<file path="src/rtl/slave_tag_allocator.sv">
// slave_tag_allocator
//   Hands out transaction tags for non-posted requests and takes them back
//   when the matching completion has finished. Free tags live in a circular
//   free list; a per-tag bitmap marks which tags are currently in flight so
//   that bogus or duplicate releases can be detected and rejected.
//
// Ports
//   clk, rstn                 clock, asynchronous active-low reset
//   alloc_valid / alloc_info  request needing a tag, plus the info to record
//   alloc_ready / alloc_tag   a tag is available / the tag granted this cycle
//   rel_valid / rel_tag       return a tag to the free list
//   req_wr_en/addr/data       recorder write, one cycle after each grant
//   outstanding               number of tags currently in flight
//   err_bad_release           sticky flag: a non-allocated tag was released
//
// state   | meaning
// --------+-----------------------------------------------------------
// ST_INIT | seeding free list with tags 0..NUM_TAGS-1, one per cycle
// ST_RUN  | normal allocate / release operation
module slave_tag_allocator #(
  parameter int TAG_W      = 8,
  parameter int REC_DATA_W = 16
) (
  input  logic                  clk,
  input  logic                  rstn,
  input  logic                  alloc_valid,
  input  logic [REC_DATA_W-1:0] alloc_info,
  output logic                  alloc_ready,
  output logic [TAG_W-1:0]      alloc_tag,
  input  logic                  rel_valid,
  input  logic [TAG_W-1:0]      rel_tag,
  output logic                  req_wr_en,
  output logic [TAG_W-1:0]      req_wr_addr,
  output logic [REC_DATA_W-1:0] req_wr_data,
  output logic [TAG_W:0]        outstanding,
  output logic                  err_bad_release
);

  localparam int NUM_TAGS = 1 << TAG_W;
  localparam logic [TAG_W:0] PTR_ONE = {{TAG_W{1'b0}}, 1'b1};

  typedef enum logic {ST_INIT, ST_RUN} state_t;

  state_t                  r_state;
  state_t                  w_state_nxt;
  logic [TAG_W:0]          r_rd_ptr;
  logic [TAG_W:0]          r_wr_ptr;
  logic [NUM_TAGS-1:0]     r_bitmap;
  logic [TAG_W-1:0]        r_fifo [NUM_TAGS];
  logic [TAG_W:0]          r_outstanding;
  logic                    r_req_wr_en;
  logic [TAG_W-1:0]        r_req_wr_addr;
  logic [REC_DATA_W-1:0]   r_req_wr_data;
  logic                    r_err;

  logic                    w_run;
  logic                    w_fl_empty;
  logic                    w_fl_full;
  logic                    w_init_last;
  logic                    w_alloc_ready;
  logic                    w_alloc_fire;
  logic                    w_rel_hit;
  logic                    w_rel_ok;
  logic                    w_rel_bad;
  logic                    w_fifo_we;
  logic [TAG_W-1:0]        w_fifo_wdata;
  logic [TAG_W-1:0]        w_alloc_tag;

  assign w_run       = (r_state == ST_RUN);
  assign w_fl_empty  = (r_wr_ptr == r_rd_ptr);
  // Pointers carry one extra wrap bit: equal low bits with differing MSBs means full.
  assign w_fl_full   = (r_wr_ptr[TAG_W] != r_rd_ptr[TAG_W]) &&
                       (r_wr_ptr[TAG_W-1:0] == r_rd_ptr[TAG_W-1:0]);
  assign w_init_last = (r_state == ST_INIT) && (&r_wr_ptr[TAG_W-1:0]);

  always_ff @(posedge clk or negedge rstn) begin
    if (!rstn) r_state <= ST_INIT;
    else       r_state <= w_state_nxt;
  end

  always_comb begin
    w_state_nxt   = r_state;
    w_alloc_ready = 1'b0;
    case (r_state)
      ST_INIT: if (w_init_last) w_state_nxt = ST_RUN;
      ST_RUN:  w_alloc_ready = !w_fl_empty;
      default: w_state_nxt = ST_INIT;
    endcase
  end

  assign w_alloc_tag  = r_fifo[r_rd_ptr[TAG_W-1:0]];
  assign w_alloc_fire = alloc_valid & w_alloc_ready;

  // Release legality is judged on the bitmap as it stood before this cycle,
  // so releasing the tag being granted in the same cycle counts as bad.
  assign w_rel_hit = r_bitmap[rel_tag];
  assign w_rel_ok  = rel_valid & w_run & w_rel_hit & ~w_fl_full;
  assign w_rel_bad = rel_valid & w_run & ~w_rel_hit;

  assign w_fifo_we    = (r_state == ST_INIT) | w_rel_ok;
  assign w_fifo_wdata = w_run ? rel_tag : r_wr_ptr[TAG_W-1:0];

  // Free-list storage is overwritten by INIT after every reset, so it needs none.
  always_ff @(posedge clk) begin
    if (w_fifo_we) r_fifo[r_wr_ptr[TAG_W-1:0]] <= w_fifo_wdata;
  end

  always_ff @(posedge clk or negedge rstn) begin
    if (!rstn) begin
      r_rd_ptr <= '0;
      r_wr_ptr <= '0;
    end else begin
      if (w_alloc_fire)                   r_rd_ptr <= r_rd_ptr + PTR_ONE;
      if ((r_state == ST_INIT) || w_rel_ok) r_wr_ptr <= r_wr_ptr + PTR_ONE;
    end
  end

  // A granted tag always has a clear bit and a good release a set bit,
  // so the two updates below never touch the same bit.
  always_ff @(posedge clk or negedge rstn) begin
    if (!rstn) begin
      r_bitmap <= '0;
    end else begin
      if (w_alloc_fire) r_bitmap[w_alloc_tag] <= 1'b1;
      if (w_rel_ok)     r_bitmap[rel_tag]     <= 1'b0;
    end
  end

  always_ff @(posedge clk or negedge rstn) begin
    if (!rstn) begin
      r_outstanding <= '0;
    end else begin
      case ({w_alloc_fire, w_rel_ok})
        2'b10:   r_outstanding <= r_outstanding + PTR_ONE;
        2'b01:   r_outstanding <= r_outstanding - PTR_ONE;
        default: r_outstanding <= r_outstanding;
      endcase
    end
  end

  always_ff @(posedge clk or negedge rstn) begin
    if (!rstn) begin
      r_req_wr_en   <= 1'b0;
      r_req_wr_addr <= '0;
      r_req_wr_data <= '0;
      r_err         <= 1'b0;
    end else begin
      r_req_wr_en <= w_alloc_fire;
      if (w_alloc_fire) begin
        r_req_wr_addr <= w_alloc_tag;
        r_req_wr_data <= alloc_info;
      end
      if (w_rel_bad) r_err <= 1'b1;
    end
  end

  assign alloc_ready     = w_alloc_ready;
  assign alloc_tag       = w_alloc_tag;
  assign req_wr_en       = r_req_wr_en;
  assign req_wr_addr     = r_req_wr_addr;
  assign req_wr_data     = r_req_wr_data;
  assign outstanding     = r_outstanding;
  assign err_bad_release = r_err;

endmodule

</file>
<file path="config.mk">
export PLATFORM = ihp-sg13g2
export DESIGN_NAME = slave_tag_allocator
export DESIGN_NICKNAME = d
export VERILOG_FILES = /design/src/rtl/slave_tag_allocator.sv
export SDC_FILE = /design/constraint.sdc
export NUM_CORES = 2
export LEC_CHECK = 0
export BUFFER_PORTS_ARGS = -buffer_cell sg13g2_buf_1
export CORE_MARGIN = 35
export CORE_UTILIZATION = 40
export DETAILED_ROUTE_END_ITERATION = 16
export MAX_ROUTING_LAYER = Metal4
export PLACE_DENSITY_LB_ADDON = 0.08
export SYNTH_ARGS = -nofsm -noshare
export SYNTH_HDL_FRONTEND = slang
export SYNTH_SLANG_ARGS = --single-unit
</file>
<file path="constraint.sdc">
create_clock -name clk -period 2.39 [get_ports clk]
set_input_delay 0 -clock clk [delete_from_list [all_inputs] [get_ports clk]]
set_output_delay 0 -clock clk [all_outputs]
set_load 0.05 [all_outputs]
</file>
==> qor.txt <==
Clock Skew - 0.01789 ns
Die width - 795.7 um
DRT Pass-1 Iters - 5
Crit share post-route - 129.0%
Total track usage - 15.43%
Pwr Density - 341.8 nW/um^2
Max Cap Viol - 0
Post-synth cell types - 40
Die H - 795.7 um
Fin worst setup slack - -0.6938 ns
Commonest non-fill, non-tap cell in the layout - dfrbpq_1
Hold slack - 0.1552 ns
Max_slew headroom - 67.82%
Clock slew at reported path FFs - 0.03 ns
Residual DRC - 0
Final hold vios - 0
Status - finished, violations left
CTS root buf - buf_16
Antenna violations before repair - 12
CTS HTree Levels - 6
Area Overhead vs Synth - 25.44%
DR iter-0 viols - 4,433
Sequential share of the synthesized area - 54.83%
CP Buf/Inv Count - 12
Clock Path Buffers - 4
Die area - 633,200 sq um
Clock sink count - 2,358
Slew Viols, Final - 0
Seq cells post-synth - 2,358
RSZ-0062 raised after global routing - true
Layout Nets - 13,118
Worst skew pair latency - 0.49 ns
Critical Path RT - 2.74 ns
Tap cells - 0
Yosys synthesis warning count - 1
CP max stage delay - 0.34 ns
Most frequent cells in the layout - 2,355 x dfrbpq_1, 2,048 x tiehi, 1,427 x buf_1, 1,307 x mux2_1, 1,280 x a21oi_1
Worst Tran Pin Value - 0.8069 ns
Most used DFF post-synth - dfrbpq_1
Critical Path Source Type - flip-flop
Delay-heaviest family, CP - buffers and inverters
Total wire length - 574,000 um
Failing checks - max-fanout violations, negative setup slack
Routed Antenna Nets - 0
Crit path kind - flip-flop to flip-flop
Fmax - 324.3 MHz
Critical path arrival - 3.43 ns
GRT Residual Overflow - 0
CP Cell Sequence - buf_16 > buf_2 > buf_16 > buf_16 > nand2_2 > buf_8 > buf_8 > or2_1 > o21ai_1 > buf_4 > o21ai_1 > nand4_1 > nand3_1 > nand2b_2 > buf_8 > buf_8 > buf_16 > buf_16 > nor4_2 > buf_4 > a21oi_1 > a21oi_1
Vias in the first global route - 87,292
Share of post-route cells with drive strength above 1 - 16.36%
# rows - 191
Max-fanout violation count - 6
Syn Area/Cell - 23.49 sq um
CTS tree - done
Critical Path Most Common Cell - buf_16
Total CTS buffers - 364
Vias/cell - 6.271
Initial Utilization - 40.23%
Syn Inst Count - 8,970
Setup Viol. Count Final - 2,311
Core box area - 523,600 sq um
Minimum clock period - 3.084 ns
Cell area after synthesis - 210,700 sq um
First-pass GRT wire length - 795,000 um
Ports - 72
Final instance area - 264,300 sq um
CP max stage cell - nand4_1
Detailed Place HPWL - 445,500 um
VDD IR max - 9.990 mV
Per-cell routed wire length - 43.74 um
Vias - 82,301
Min-delay worst type - input pin to async pin
Post-Place Cell Area - 240,300 sq um
Crit-path max FO - 8
Largest net degree at the start of global routing - 17
GPL Wtd Cong - 0.6239
Static leakage - 18,290 nW
Port buffer count - 71
Critical Path Sink Type - flip-flop
registers in the layout, summed over array words and instances, names as in the netlist:
name,cells
r_wr_ptr,9
outstanding,9
r_bitmap,256
req_wr_addr,8
r_rd_ptr,9
req_wr_en,1
r_state,1
req_wr_data,16
r_fifo,2048
err_bad_release,1
area by class of cell:
type                    count  area, sq um
fillers                 27946       259400
inverters                  28        226.8
multi-input cells        5474        79230
clock inverters             2        10.89
clock buffers             389        17650
repair buffers           2816        36720
tie cells                2048        14860
diodes                     10        54.43
flip-flops and latches   2358       115500
per-stage QoR:
| stage | TNS, ns | util [%] | total power, mW | worst slack, ns | instances |
|---|---|---|---|---|---|
| 2_1_floorplan | 0 | - | 54.13 | 0.07774 | 11017 |
| 3_3_place_gp | -1290.28 | 45.90 | 54.34 | -1.088 | 12585 |
| 3_5_place_dp | -1227.26 | 45.90 | 54.34 | -1.156 | 12585 |
| 4_1_cts | -741.87 | 50.08 | 90.30 | -0.7693 | 13083 |
| 5_1_grt | -1016.60 | 50.46 | 91.91 | -0.8568 | 13115 |
| 6_report | -652.07 | 50.47 | 90.32 | -0.6938 | 13125 |
power breakdown:
group / internal, mW / switching (mW)
combinational: 0.253 / 0.628
clock: 23.6 / 12.7
sequential: 53.1 / 0
total: 77.0 / 13.3
worst reg2reg max path, delay by kind of cell (launching register included):
family	cells	stage delay, ns
buffers and inverters	12	1.21
AND/OR/NAND/NOR	6	1.09
flip-flops	1	0.25
AO/OA/AOI/OAI	4	0.41
layer usage:
layer   GRT usage [%]  vias up  wire (um)
Metal4         0.2787        0      16100
Metal5              -        -          0
Metal3          19.77     1514     274500
Metal1              -    40866          -
Metal2          25.29    39921     283400
synthesized netlist by cell type, types with 17 or more instances:
master,instances,area [sq um]
o21ai_1,126,1143
buf_16,33,1497
or2_1,25,226.8
nor3_1,157,1424
a21o_1,17,215.9
nor3_2,129,2107
nor2b_1,33,299.4
and2_1,36,326.6
buf_2,114,1034
a221oi_1,52,754.8
a21oi_1,1443,13090
inv_1,17,92.53
nor2_1,1069,7758
a22oi_1,69,748.6
mux2_1,1322,23990
buf_8,343,8090
nor4_1,42,457.2
nand2b_1,101,916.3
xnor2_1,22,319.3
buf_4,276,4006
mux4_1,566,21570
nand2_1,120,870.9
buf_1,343,2489
nand3_1,53,480.8
nand4_1,32,348.4
dfrbpq_1,2358,115500
path summary, 6_finish.rpt:
check,start,endpoint,slack (ns),cells past startpoint
setup / recovery,r_rd_ptr[1]$_DFFE_PN0P_,r_bitmap[82]$_DFF_PN0_,-0.69,22
hold / removal,rstn,r_bitmap[153]$_DFF_PN0_,0.16,2
setup reg to reg,r_rd_ptr[1]$_DFFE_PN0P_,r_bitmap[82]$_DFF_PN0_,-0.69,22
hold reg to reg,outstanding[8]$_DFFE_PN0P_,outstanding[8]$_DFFE_PN0P_,0.27,1
max in group asynchronous,rstn,r_bitmap[217]$_DFF_PN0_,1.52,5
min in group clk,rel_tag[4],r_bitmap[184]$_DFF_PN0_,0.23,6
kinds of logic after synthesis:
| logic type | after synthesis | share of synthesized area, % |
|---|---|---|
| other cells | 1 | 0.003445 |
| flops | 2358 | 54.83 |
| mux | 1888 | 21.62 |
| simple gates | 1841 | 7.498 |
| xor+xnor | 36 | 0.2480 |
| compound gates | 1709 | 7.586 |
| buf+inv | 1137 | 8.213 |
timing repair:
action | 4_1_cts | 5_1_grt
gates resized for setup | 368 | 255
cloned | 0 | 0
endpoints found under the setup margin | 2343 | 2348
setup buffers | 75 | 36
endpoints found under the hold margin | 127 | 0
hold buffers | 41 | 0
pin swaps | 79 | 50
Note: power is estimated with default switching activity, not from simulation.
